===== config.mk =====
export PLATFORM = asap7
export DESIGN_NAME = game_status_flat
export DESIGN_NICKNAME = d
export VERILOG_FILES = /design/src/rtl/game_pkg.sv /design/src/rtl/game_status_if.sv /design/src/rtl/debounce_filter.sv /design/src/rtl/game_status.sv /design/src/flat_wrapper.sv
export SDC_FILE = /design/constraint.sdc
export NUM_CORES = 1
export LEC_CHECK = 0
export BUFFER_PORTS_ARGS = -buffer_cell BUFx3_ASAP7_75t_R
export CAP_MARGIN = 40
export CORE_MARGIN = 0.5
export CORE_UTILIZATION = 55
export CORNER = TC
export CTS_CLUSTER_DIAMETER = 10
export DETAILED_ROUTE_END_ITERATION = 10
export PLACE_DENSITY = 0.79
export REMOVE_ABC_BUFFERS = 1
export SLEW_MARGIN = 10
export SYNTH_ARGS = -nofsm -noshare
export SYNTH_HDL_FRONTEND = slang
export SYNTH_SLANG_ARGS = --single-unit

===== constraint.sdc =====
# times in ps, capacitances in fF
create_clock -name clk_gs -period 1300 [get_ports clk_gs]
set_input_delay 260 -clock clk_gs [delete_from_list [all_inputs] [get_ports clk_gs]]
set_output_delay 260 -clock clk_gs [all_outputs]
set_load 5 [all_outputs]

===== src/rtl/game_pkg.sv =====
// ---------------------------------------------------------------------------
// game_pkg
// Shared definitions for the tic-tac-toe match logic: board width, the
// match-state encoding seen by the game manager and display path, the eight
// winning line masks, and helpers to detect a line and count occupied cells.
// Grid bit index = 3*row + col.
// ---------------------------------------------------------------------------
package game_pkg;

    localparam int GRID_W = 9;

    typedef enum logic [2:0] {
        P1_TURN = 3'd0,
        P2_TURN = 3'd1,
        P1_WIN  = 3'd2,
        P2_WIN  = 3'd3,
        DRAW    = 3'd4
    } game_state_t;

    // Rows, columns, then the two diagonals.
    localparam logic [7:0][GRID_W-1:0] WIN_MASKS = {
        9'h054, 9'h111,
        9'h124, 9'h092, 9'h049,
        9'h1C0, 9'h038, 9'h007
    };

    // True when every cell of at least one line is held in this grid.
    function automatic logic has_line(input logic [GRID_W-1:0] grid);
        logic hit;
        hit = 1'b0;
        for (int i = 0; i < 8; i++) begin
            if ((grid & WIN_MASKS[i]) == WIN_MASKS[i]) begin
                hit = 1'b1;
            end
        end
        return hit;
    endfunction

    // Number of occupied cells in a grid (0..9).
    function automatic logic [3:0] popcount9(input logic [GRID_W-1:0] grid);
        logic [3:0] n;
        n = '0;
        for (int i = 0; i < GRID_W; i++) begin
            n = n + {3'b000, grid[i]};
        end
        return n;
    endfunction

endpackage


===== src/rtl/game_status_if.sv =====
// ---------------------------------------------------------------------------
// game_status_if
// Bundles the game-manager side signals of game_status.
//   btns_gs      raw centre button (asynchronous, bouncy)
//   p1Grid_gs    player 1 occupancy grid
//   p2Grid_gs    player 2 occupancy grid
//   gameState_gs registered match state (game_pkg encoding)
// master = game manager / driver, slave = game_status.
// ---------------------------------------------------------------------------
interface game_status_if;
    import game_pkg::*;

    logic              btns_gs;
    logic [GRID_W-1:0] p1Grid_gs;
    logic [GRID_W-1:0] p2Grid_gs;
    logic [2:0]        gameState_gs;

    modport master (
        output btns_gs,
        output p1Grid_gs,
        output p2Grid_gs,
        input  gameState_gs
    );

    modport slave (
        input  btns_gs,
        input  p1Grid_gs,
        input  p2Grid_gs,
        output gameState_gs
    );

endinterface


===== src/rtl/debounce_filter.sv =====
// ---------------------------------------------------------------------------
// debounce_filter
// Two-flop synchronizer followed by a consecutive-mismatch counter. The
// debounced level only follows the synchronized input once they have
// disagreed for DEBOUNCE_CYCLES clocks in a row; any agreement restarts the
// count, so short glitches never reach the output.
// Ports:
//   clk      system clock (rising edge)
//   rst      synchronous active-high reset
//   btn_raw  asynchronous raw button
//   db       debounced level
// ---------------------------------------------------------------------------
module debounce_filter #(
    parameter int DEBOUNCE_CYCLES = 500000
) (
    input  logic clk,
    input  logic rst,
    input  logic btn_raw,
    output logic db
);

    localparam int CNT_W = $clog2(DEBOUNCE_CYCLES) + 1;
    localparam logic [CNT_W-1:0] CNT_LAST = CNT_W'(DEBOUNCE_CYCLES - 1);

    logic             sync1;
    logic             sync2;
    logic [CNT_W-1:0] count;

    // The flip happens on the clock where the count is already at its last
    // value and the mismatch persists, giving exactly DEBOUNCE_CYCLES
    // mismatching clocks before the level changes.
    always_ff @(posedge clk) begin
        if (rst) begin
            sync1 <= 1'b0;
            sync2 <= 1'b0;
            count <= '0;
            db    <= 1'b0;
        end else begin
            sync1 <= btn_raw;
            sync2 <= sync1;
            if (sync2 == db) begin
                count <= '0;
            end else if (count == CNT_LAST) begin
                db    <= sync2;
                count <= '0;
            end else begin
                count <= count + 1'b1;
            end
        end
    end

endmodule


===== src/rtl/game_status.sv =====
// ---------------------------------------------------------------------------
// game_status
// Tracks whose turn it is and whether the match has ended. Each debounced
// press of the centre button re-evaluates the grid of the player to move: a
// move is accepted only if that player's cell count grew since the last
// accepted move, after which a line wins, a full board draws, and otherwise
// the turn passes. Win and draw states hold until reset.
// Ports:
//   clk_gs  system clock (rising edge)
//   rst_gs  synchronous active-high reset
//   gs      game_status_if.slave: btns_gs, p1Grid_gs, p2Grid_gs in,
//           gameState_gs out (registered)
// ---------------------------------------------------------------------------
module game_status
    import game_pkg::*;
#(
    parameter int DEBOUNCE_CYCLES = 500000
) (
    input  logic         clk_gs,
    input  logic         rst_gs,
    game_status_if.slave gs
);

    logic        db;
    logic        db_d;
    logic        press;
    logic        board_full;
    logic [3:0]  pop1;
    logic [3:0]  pop2;
    logic [3:0]  cnt1;
    logic [3:0]  cnt2;
    game_state_t state;

    debounce_filter #(
        .DEBOUNCE_CYCLES(DEBOUNCE_CYCLES)
    ) u_debounce (
        .clk     (clk_gs),
        .rst     (rst_gs),
        .btn_raw (gs.btns_gs),
        .db      (db)
    );

    // One-cycle pulse on the rising edge of the debounced level only.
    assign press      = db & ~db_d;
    assign pop1       = popcount9(gs.p1Grid_gs);
    assign pop2       = popcount9(gs.p2Grid_gs);
    assign board_full = ((gs.p1Grid_gs | gs.p2Grid_gs) == 9'h1FF);

    // cnt1/cnt2 remember each player's cell count at their last accepted
    // move, so a press without a new mark (e.g. on an occupied cell) is
    // rejected and the same player keeps the turn. A line is checked before
    // the full board so a winning final move is never scored as a draw.
    always_ff @(posedge clk_gs) begin
        if (rst_gs) begin
            state <= P1_TURN;
            cnt1  <= '0;
            cnt2  <= '0;
            db_d  <= 1'b0;
        end else begin
            db_d <= db;
            if (press) begin
                case (state)
                    P1_TURN: begin
                        if (pop1 > cnt1) begin
                            cnt1 <= pop1;
                            if (has_line(gs.p1Grid_gs)) begin
                                state <= P1_WIN;
                            end else if (board_full) begin
                                state <= DRAW;
                            end else begin
                                state <= P2_TURN;
                            end
                        end
                    end
                    P2_TURN: begin
                        if (pop2 > cnt2) begin
                            cnt2 <= pop2;
                            if (has_line(gs.p2Grid_gs)) begin
                                state <= P2_WIN;
                            end else if (board_full) begin
                                state <= DRAW;
                            end else begin
                                state <= P1_TURN;
                            end
                        end
                    end
                    P1_WIN, P2_WIN, DRAW: begin
                        state <= state;
                    end
                    default: begin
                        state <= P1_TURN;
                    end
                endcase
            end
        end
    end

    assign gs.gameState_gs = state;

endmodule


===== src/flat_wrapper.sv =====
// flat-port wrapper written by rule: the top's interface ports become plain ports
module game_status_flat import game_pkg::*;
#(
    parameter int DEBOUNCE_CYCLES = 500000
)
  (clk_gs, rst_gs, gs_btns_gs, gs_p1Grid_gs, gs_p2Grid_gs, gs_gameState_gs);
  game_status_if gs_i ();
  input  logic clk_gs;
  input  logic rst_gs;
  input wire logic [$bits(gs_i.btns_gs)-1:0] gs_btns_gs;
  input wire logic [$bits(gs_i.p1Grid_gs)-1:0] gs_p1Grid_gs;
  input wire logic [$bits(gs_i.p2Grid_gs)-1:0] gs_p2Grid_gs;
  output wire logic [$bits(gs_i.gameState_gs)-1:0] gs_gameState_gs;
  assign gs_i.btns_gs = gs_btns_gs;
  assign gs_i.p1Grid_gs = gs_p1Grid_gs;
  assign gs_i.p2Grid_gs = gs_p2Grid_gs;
  assign gs_gameState_gs = gs_i.gameState_gs;
  game_status #(.DEBOUNCE_CYCLES(DEBOUNCE_CYCLES)) u_core (.clk_gs(clk_gs), .rst_gs(rst_gs), .gs(gs_i));
endmodule

# Word level (Yosys, flattened, before mapping)
# Index checks and enable logic that the tools add are counted.
# word_totals
regBits	35
latch_bits	0
mem_bits_rw	0
rom_bits	0
in_bits	21
word_cells	95
n_memories	0
# op_classes
n_addsub	17
multipliers	0
n_div	0
n_lt_le_gt_ge	2
n_eq_ne	25
shifts	0
mux	31
bitwise	5
n_reduce_logical	7
# op_table
operator	count
adder 4 x 1 -> 4 bit	14
equality test 3 bit, second input constant	17
two-way mux 1 bit	24
adder 20 x 1 -> 20 bit, second input constant	1
equality test 20 x 19 -> 1 bit, second input constant	1
two-way mux 3 bit	6
equality test 9 bit, second input constant	1
OR 9 bit	1
one-hot mux 3 bit (3 select lines)	1
greater-than comparator 4 bit	2
equality test 3 x 2 -> 1 bit, second input constant	2
AND reduction 3 bit	2
OR reduction 3 bit	2
adder 1 x 1 -> 2 bit	2
inequality test 2 x 1 -> 1 bit, second input constant	2
AND reduction 4 bit	1
equality test 3 x 1 -> 1 bit, second input constant	1
logical NOT 3 bit	1
NOT 1 bit	3
AND reduction 2 bit	1
bitwise AND 1 bit	1
equality test 1 bit	1

# Depth between registers and ports, before layout
# Gate-level depths: netlist of run 1.
# depth
ltp_word	16
depth_mapped	16
ltp_nobuf	16

# Modules after synthesis
# From an unflattened synthesis of run 1, not the netlist that was laid out.
# hier_totals
hier_cells	241
area_unflattened_um2	31.770
# modules_own_cells
mod	instances	cells_per_inst	area_each_um2
game_status	1	133	16.577
debounce_filter	1	108	15.192

# Least setup slack after synthesis of run 1
# Ideal clock, no wire load.
# synth_timing
path_type	input to register
from	input gs_p1Grid_gs[1]
to	register u_core.cnt1[3]
setup_ps	17.8
t_arrival_ps	802.4
t_required_ps	1282.2
slack_ps	479.8
stages	15
n_path_buf	0
path_cell_list	XOR2x2 > FAx1 > INVx1 > FAx1 > INVx1 > FAx1 > INVx1 > NAND2x1 > FAx1 > AO22x1 > AND5x1 > OA211x2 > OA31x2 > AND3x1 > OA21x2
# synth_between
elab_chain_len	10
# synth_lines
element	line_no	rtl
start: declaration	flat_wrapper.sv:11	input wire logic [$bits(gs_i.p1Grid_gs)-1:0] gs_p1Grid_gs;
adder 1 x 1 -> 2 bit	game_pkg.sv:44	n = n + {3'b000, grid[i]};
adder 4 x 1 -> 4 bit (7 in series)	game_pkg.sv:44	
named net u_core.pop1[1]	game_status.sv:28	logic [3:0] pop1;
greater-than comparator 4 bit	game_status.sv:64	if (pop1 > cnt1) begin
AND reduction 3 bit (no line)	n/a	
end signal: assignment	game_status.sv:65	cnt1 <= pop1;
end: declaration	game_status.sv:30	logic [3:0] cnt1;
# The timed path passes the listed nets, and every way through them passes these cells.
# A chain may end at the register's enable or synchronous reset.

# Worst setup path after layout of run 1
# Ends and elaborated chain as after synthesis.

==> results.yml, run 1 <==
logic_synthesis:
  dominantRegCellSynth: "DFFHQNx1"
  yosysSeqAreaShare_pct: 30.4
  synth-seq-cells: 35
  synthArstFlopShare_pct: 0
  yosysWarnings: 1
  syn_area_um2: 33.6
  synth_top_area_cell: "DFFHQNx1"
  synthTopCellsByArea: "DFFHQNx1 30%, AND2x2 6.0%, AND3x1 6.0%"
  synth_top_area_share_pct: 30.4
  synth_cell_types: 31
  syn_inst: 254
  syn_area_per_cell_um2: 0.132
power_and_ir_drop:
  power_w: 0.0000875
  power_frac_clock_pct: 26.1
  p_int_w: 0.0000601
  p_sw_share_pct: 31.3
  irDropWorstVdd_uv: 477
  p_sw_w: 0.0000274
  power.share.sequential_pct: 36.3
  p_leak_nw: 31.9
  pwr-share-comb_pct: 37.6
  power_density_mw_per_mm2: 2310
final_layout:
  finalNetCount: 309
  post-route-util_pct: 64.8
  final_cells: 336
  final_cell_area_um2: 37.8
  insertedDiodeCount: 0
  syn_to_final_growth_pct: 12.6
  layout-drive-gt1-share_pct: 37.1
  final_common_cell: "DFFHQNx1"
  final_cell_mix: "35 x DFFHQNx1, 25 x INVx1, 23 x AND2x2, 23 x AND3x1, 23 x BUFx3"
die:
  dieWidth_um: 8.82
  die_area_um2: 77.7
  io_pins: 24
  fp-row-count: 28
  die_h_um: 8.82
  core-area_um2: 58.4
  start_util_pct: 57.5
detailed_routing:
  drt_iter0_drc: 51
  vias: 2301
  wl_um: 509
  vias_per_cell: 6.85
  drt-wirelength-per-cell_um: 1.51
  remaining_drc_errors: 0
  postRouteAntennaNets: 0
  dr.pass1.iters: 3
timing:
  fmax_mhz: 1230
  rsz0062_at_grt: "no"
  min_period_ps: 813
  slew_violations: 0
  setup_tns_ps: 0
  fin_crit_sh_pct: 62.5
  finalSetupViolations: 0
  slew_headroom_pct: 58.8
  skew_ps: 4.56
  tightest_slew_ps: 132
  hold_violations: 0
worst_setup_path:
  r2r_cells: 7
  ff2ff_setup_slack_ps: 919
  cp_max_fo: 8
  critPathSlowestCell: "FAx1"
  r2r-end: "u_core.u_debounce.count[18]"
  crit_cells: 16
  path_cells: "BUFx3, XOR2x2, FAx1, INVx1, FAx1, INVx1, FAx1, INVx1, NAND2x1, FAx1, AO22x1, AND5x1, OA211x2, OA31x2, AND3x1, OA21x2"
  critPathKind: "in2reg"
  critPathLaunchType: "input pin"
  worstPathArrival_ps: 853
  path_buf_inv: 4
  startpoint: "gs_p1Grid_gs[1]"
  crit_path_frequent_cell: "FAx1"
  reg2reg_from: "u_core.u_debounce.count[0]"
  cpLargestDelayFamily: "adder cells"
  crit_end: "u_core.cnt1[3]"
  end_kind: "flop"
  max_stage_delay_ps: 72
  worstPathRequired_ps: 1340
worst_hold_path:
  hp-class: "reg2reg"
clock_network:
  cts_tree: "built"
  cts_setup_buffers: 0
  root_buffer: "BUFx2"
  hold_buffers: 0
  cts-htree-levels: 2
  cts_num_sinks: 35
  cts_buffer_depth: 2
  path_clk_slew_ps: 34
  insertion_delay_ps: 52
  cts_resized: 0
  numCtsBuffers: 5
placement:
  dp.cells: 329
  placed_cell_area_um2: 36.9
  gp_congestion: 0.532
  portBuffers: 23
  hpwlAfterDp_um: 398
job:
  max_cap_viol_count: 0
status:
  status: "completed"
global_route:
  grt_overflow: 0
  grt_max_degree: 20
  grtUsageTotal_pct: 8.64
  grt_pass1_vias: 2156
  grt_pass1_wl_um: 888
==> through the flow <==
step	setup WS (ps)	hold WS (ps)
2_1_floorplan	479	47.7
6_report	487	44.4
4_1_cts	486	44.1
3_5_place_dp	426	48.8
5_1_grt	455	47.2
3_3_place_gp	440	49.1
==> power by group through the flow <==
stage | clock, W | sequential [W] | combinational [W]
6_report | 0.0000229 | 0.0000318 | 0.0000328
5_1_grt | 0.0000240 | 0.0000318 | 0.0000345
4_1_cts | 0.0000231 | 0.0000318 | 0.0000329
3_5_place_dp | 0 | 0.0000332 | 0.0000328
3_3_place_gp | 0 | 0.0000332 | 0.0000324
2_1_floorplan | 0 | 0.0000332 | 0.0000282
==> cell usage after synthesis (3+ instances only) <==
cell	count
INVx1	25
OR2x2	6
NOR2x1	7
XNOR2x2	9
AND2x2	23
OAI21x1	6
NAND2x1	19
XOR2x2	8
OR4x1	10
OA21x2	9
DFFHQNx1	35
FAx1	8
OA211x2	12
AND3x1	23
BUFx2	4
AND5x1	3
AOI221x1	4
AO21x1	3
AO22x1	11
OR3x1	8
AND4x1	3
==> area by class of cell <==
cell class                 instances  area, µm²
clock buffer                       6      0.802
clock inverter                     1     0.0729
fill                             316       20.6
inverter                          25       1.09
multi-input combinational        190       22.0
sequential                        35       10.2
tap                               56       1.63
timing repair buffer              23       2.01
==> metal layers <==
layer	part of all wire (%)	wire, µm	up-vias	GRT usage (%)
M7	0	0	-	0
M6	0	0	0	0
M5	2.2	11	0	2.28
M4	5.7	29	15	2.08
M3	47	240	98	16.4
M2	45	227	1242	21.3
M1	-	-	946	-
==> worst min-delay path by stage <==
stage                                  startpoint                 endpoint  slack, ps  depth (start not counted)
final                     u_core.u_debounce.sync1  u_core.u_debounce.sync2         44                          1
after CTS                 u_core.u_debounce.sync1  u_core.u_debounce.sync2         44                          1
after floorplan           u_core.u_debounce.sync1  u_core.u_debounce.sync2         48                          1
after global placement    u_core.u_debounce.sync1  u_core.u_debounce.sync2         49                          1
after detailed placement  u_core.u_debounce.sync1  u_core.u_debounce.sync2         49                          1
after global routing      u_core.u_debounce.sync1  u_core.u_debounce.sync2         47                          1
==> state kept, by name, summed over array words and instances, names as in the netlist <==
name,count
u_core.u_debounce.db,1
u_core.u_debounce.sync1,1
u_core.db_d,1
u_core.gs.gameState_gs,3
u_core.cnt2,4
u_core.cnt1,4
u_core.u_debounce.sync2,1
u_core.u_debounce.count,20
==> kinds of logic (layout without fill, tap and decap cells) <==
family / after synthesis / count (layout) / synth area share, %
AO/OA/AOI/OAI: 58 / 58 / 23.0
buffers and inverters: 29 / 55 / 4.12
flip-flops: 35 / 35 / 30.4
AND/OR/NAND/NOR: 107 / 107 / 29.5
adder cells (fa/ha/maj): 8 / 8 / 4.86
XOR/XNOR: 17 / 17 / 8.12
==> worst register-to-register path, stage by stage (launching register included) <==
cell and delay, ps:
DFFHQNx1 73, OR5x1 63, OR4x1 56, OR3x1 45, OR4x1 54, OR3x1 39, NAND2x1 13, AND3x1 25
Note: power is estimated with default switching activity, not from simulation.
==> inputs of run 2 (changes only) <==
CORE_UTILIZATION = 54   (was 55)
PLACE_DENSITY = 0.81   (was 0.79)
clock period = 650 ps   (was 1300 ps; I/O delays follow)
==> results.yml, run 2 (synthesis gave the netlist of run 1 again) <==
timing:
  fin_crit_sh_pct: 97.5
  rsz0062_at_grt: "yes"
  slew_violations: 0
  hold_violations: 0
  setup_ws_ps: 16.5
  fmax_mhz: 1580
  min_period_ps: 634
  finalSetupViolations: 0
  skew_ps: 4.68
  slew_headroom_pct: 61.0
  tightest_slew_ps: 125
final_layout:
  final_common_cell: "BUFx3"
  top_regs: "u_core.u_debounce.count: 20 flops, u_core.cnt1: 4 flops, u_core.cnt2: 4 flops"
  top_register: "u_core.u_debounce.count"
  finalNetCount: 339
  insertedDiodeCount: 0
  layout-drive-gt1-share_pct: 43.2
  final_cell_area_um2: 41.0
  final_cell_mix: "48 x BUFx3, 35 x DFFHQNx1, 25 x INVx1, 23 x AND2x2, 23 x AND3x1"
  largest_reg_flops: 20
  syn_to_final_growth_pct: 21.9
die:
  io_pins: 24
  fp-row-count: 29
  die_h_um: 8.89
  start_util_pct: 54.8
  die_area_um2: 79.0
  core-area_um2: 61.3
  dieWidth_um: 8.89
worst_setup_path:
  critPathKind: "in2reg"
  max_stage_delay_ps: 57
  worstPathRequired_ps: 686
  path_buf_inv: 5
  critPathSlowestCell: "FAx1"
  critPathLaunchType: "input pin"
  worstPathArrival_ps: 669
  cp_max_fo: 3
  ff2ff_setup_slack_ps: 275
  path_cells: "BUFx12f, XOR2x2, FAx1, INVx1, FAx1, INVx1, FAx1, INVx1, AND2x2, FAx1, INVx1, OA211x2, OA211x2, OA211x2, OR5x1, AND3x1, AOI221x1"
  end_kind: "flop"
  r2r_cells: 7
  r2r-end: "u_core.u_debounce.count[18]"
  crit_cells: 17
  cpLargestDelayFamily: "adder cells"
  reg2reg_from: "u_core.u_debounce.count[0]"
clock_network:
  cts_tree: "built"
  root_buffer: "BUFx2"
  cts_num_sinks: 35
  numCtsBuffers: 5
  cts_buffer_depth: 2
  cts-htree-levels: 2
  path_clk_slew_ps: 31
  insertion_delay_ps: 52
worst_hold_path:
  hp-class: "reg2reg"
  hp-start: "u_core.u_debounce.sync1"
  min_to: "u_core.u_debounce.sync2"
  hold_path_depth: 1
status:
  status: "completed"
global_route:
  grt_overflow: 0
  grt_pass1_wl_um: 899
  grt_pass1_vias: 2203
  grtUsageTotal_pct: 8.74
  grt_max_degree: 20
power_and_ir_drop:
  power.share.sequential_pct: 34.1
  power_w: 0.000187
  p_leak_nw: 36.2
  p_sw_w: 0.0000572
  p_sw_share_pct: 30.7
  pwr-share-comb_pct: 45.8
  power_density_mw_per_mm2: 4560
  irDropWorstVdd_uv: 1050
  power_frac_clock_pct: 20.2
  p_int_w: 0.000129
detailed_routing:
  drt-wirelength-per-cell_um: 1.46
  drt_iter0_drc: 70
  wl_um: 538
  dr.pass1.iters: 3
  postRouteAntennaNets: 0
  vias: 2382
  remaining_drc_errors: 0
  vias_per_cell: 6.47
placement:
  placed_cell_area_um2: 38.6
  portBuffers: 23
  place_ws_ps: -52.9
  hpwlAfterDp_um: 420
  gp_congestion: 0.526
job:
  max_cap_viol_count: 0
-- run 2: layout make-up --
cell class                 count  area [µm²]
clock buffer                   7       0.685
fill                         318        20.4
inverter                      25        1.09
multi-input combinational    190        22.0
sequential                    35        10.2
tap                           58        1.69
timing repair buffer          53        5.28
-- run 2: per-stage QoR --
step | setup TNS [ps] | std cells | hold slack (ps) | util, %
3_3_place_gp | -403 | 349 | 51.1 | 62.9
4_1_cts | 0 | 356 | 50.3 | 64.0
2_1_floorplan | -333 | 250 | 47.7 | -
3_5_place_dp | -492 | 349 | 50.7 | 62.9
6_report | 0 | 368 | 49.8 | 66.8
5_1_grt | -22.8 | 368 | 51.8 | 66.8
-- run 2: worst max-delay path by stage --
| stage | from | end | slack [ps] |
|---|---|---|---|
| CTS | gs_p1Grid_gs[1] | u_core.cnt1[3] | 6 |
| finish | gs_p2Grid_gs[1] | u_core.gs.gameState_gs[0] | 16 |
| floorplan | gs_p1Grid_gs[1] | u_core.cnt1[3] | -41 |
| global placement | gs_p2Grid_gs[0] | u_core.gs.gameState_gs[0] | -46 |
| detailed placement | gs_p1Grid_gs[1] | u_core.cnt1[3] | -53 |
| global route | gs_p2Grid_gs[1] | u_core.gs.gameState_gs[0] | -6 |
-- run 2: power by group through the flow --
stage | combinational (W) | sequential, W | clock, W
after floorplan | 0.0000564 | 0.0000664 | 0
after global placement | 0.0000757 | 0.0000664 | 0
after detailed placement | 0.0000768 | 0.0000664 | 0
after CTS | 0.0000769 | 0.0000636 | 0.0000380
after global routing | 0.0000895 | 0.0000635 | 0.0000400
final | 0.0000854 | 0.0000636 | 0.0000376
-- run 2: timing repair --
action | CTS | global route
setup endpoints to repair | 0 | 11
setup buffers | 0 | 12
hold buffers | 0 | 0
resized for setup | 0 | 11
-- run 2: per-layer routing --
metal	vias up	wire length [µm]	track usage (%)
M4	10	24	2.07
M5	0	11	2.71
M2	1285	214	19.0
M1	1006	-	-
M6	0	0	0
M7	-	0	0
M3	81	287	18.4
==> inputs of run 3 (changes only) <==
CORE_UTILIZATION = 55   (was 54)
PLACE_DENSITY = 0.79   (was 0.81)
TNS_END_PERCENT = 100   (was not set)
clock period = 765 ps   (was 650 ps; I/O delays follow)
==> results.yml, run 3 (synthesis gave the netlist of run 1 again) <==
detailed_routing:
  wl_m4_um: 27
  wl_m3_um: 242
  drt_iter0_drc: 65
  wl_um: 517
  remaining_drc_errors: 0
  vias: 2283
  vias_per_cell: 6.75
  dr.pass1.iters: 2
  postRouteAntennaNets: 0
  wl_m2_um: 234
  drt-wirelength-per-cell_um: 1.53
final_layout:
  largest_reg_flops: 20
  syn_to_final_growth_pct: 13.3
  top_register: "u_core.u_debounce.count"
  finalNetCount: 310
  final_common_cell: "DFFHQNx1"
  top_regs: "u_core.u_debounce.count: 20 flops, u_core.cnt1: 4 flops, u_core.cnt2: 4 flops"
  final_cell_area_um2: 38.1
  layout-drive-gt1-share_pct: 37.6
  insertedDiodeCount: 0
  final_cell_mix: "35 x DFFHQNx1, 25 x INVx1, 24 x BUFx3, 23 x AND2x2, 23 x AND3x1"
worst_setup_path:
  crit_path_frequent_cell: "FAx1"
  cp_max_fo: 8
  worstPathRequired_ps: 806
  max_stage_delay_ps: 73
  critPathLaunchType: "input pin"
  path_cells: "BUFx3, XOR2x2, FAx1, INVx1, FAx1, INVx1, FAx1, INVx1, NAND2x1, FAx1, AO22x1, AND5x1, OA211x2, OA31x2, AND3x1, OA21x2"
  worstPathArrival_ps: 750
  critPathSlowestCell: "FAx1"
  path_buf_inv: 4
  end_kind: "flop"
  critPathKind: "in2reg"
  cpLargestDelayFamily: "adder cells"
timing:
  slew_headroom_pct: 59.9
  fmax_mhz: 1410
  tightest_slew_ps: 128
  skew_ps: 5.40
  rsz0062_at_grt: "no"
  fin_crit_sh_pct: 92.7
  hold_violations: 0
  hold-worst-slack_ps: 43.4
  setup_ws_ps: 55.6
  min_period_ps: 709
  finalSetupViolations: 0
  slew_violations: 0
clock_network:
  cts_resized: 0
  root_buffer: "BUFx2"
  cts_setup_buffers: 0
  insertion_delay_ps: 54
  path_clk_slew_ps: 38
  cts_num_sinks: 35
  cts-htree-levels: 2
  cts_tree: "built"
  hold_buffers: 0
  numCtsBuffers: 5
  cts_buffer_depth: 2
power_and_ir_drop:
  p_leak_nw: 32.2
  irDropWorstVdd_uv: 992
  power_w: 0.000155
  power_density_mw_per_mm2: 4070
global_route:
  grtUsageTotal_pct: 8.76
  grt_max_degree: 20
  grt_overflow: 0
  grt_pass1_vias: 2129
  grt_pass1_wl_um: 890
placement:
  gp_congestion: 0.531
  placed_cell_area_um2: 37.0
  place_ws_ps: -4.09
  portBuffers: 23
  hpwlAfterDp_um: 399
status:
  status: "completed"
die:
  die_h_um: 8.82
  fp-row-count: 28
  core-area_um2: 58.4
  die_area_um2: 77.7
  dieWidth_um: 8.82
  start_util_pct: 57.5
  io_pins: 24
worst_hold_path:
  hp-class: "reg2reg"
job:
  max_cap_viol_count: 0
[run 3: layout make-up]
| type | count | area (µm²) |
|---|---|---|
| Tap cell | 56 | 1.63 |
| Sequential cell | 35 | 10.2 |
| Multi-Input combinational cell | 190 | 22.0 |
| Timing Repair Buffer | 24 | 2.10 |
| Clock inverter | 1 | 0.102 |
| Clock buffer | 7 | 0.919 |
| Inverter | 25 | 1.09 |
| Fill cell | 329 | 20.3 |
[run 3: metal layers]
metal / vias to the layer above / GRT usage [%] / share of wire, %
M7: - / 0 / 0
M3: 87 / 15.5 / 47
M6: 0 / 0 / 0
M1: 950 / - / -
M4: 15 / 2.19 / 5.2
M5: 0 / 2.56 / 2.5
M2: 1231 / 22.6 / 45
[run 3: per-stage QoR]
step / TNS, ps / instances / utilization, %
finish: 0 / 338 / 65.2
global route: 0 / 338 / 65.2
CTS: 0 / 338 / 65.2
detailed placement: -7.01 / 330 / 63.4
global placement: 0 / 330 / 63.4
floorplan: 0 / 250 / -
[run 3: worst reg2reg max path: cells and delay by family (launching register included)]
kind,cells,stage delay [ps]
and+or+nand+nor,7,295
DFF,1,74
[run 3: power breakdown]
group          leakage (nW)   total, W  internal [W]  switching [W]
logic                  23.2  0.0000578     0.0000294      0.0000283
registers              7.67  0.0000540     0.0000538    0.000000159
clock network          1.32  0.0000430     0.0000228      0.0000202
total                  32.2   0.000155      0.000106      0.0000487
[run 3: path summary, 6_finish.rpt]
check | endpoint | slack [ps] | start | cells after the start
worst min register to register | u_core.u_debounce.sync2 | 43 | u_core.u_debounce.sync1 | 1
worst max-delay path | u_core.cnt1[3] | 56 | gs_p1Grid_gs[0] | 16
worst min-delay path | u_core.u_debounce.sync2 | 43 | u_core.u_debounce.sync1 | 1
worst max register to register | u_core.u_debounce.count[18] | 383 | u_core.u_debounce.count[0] | 7
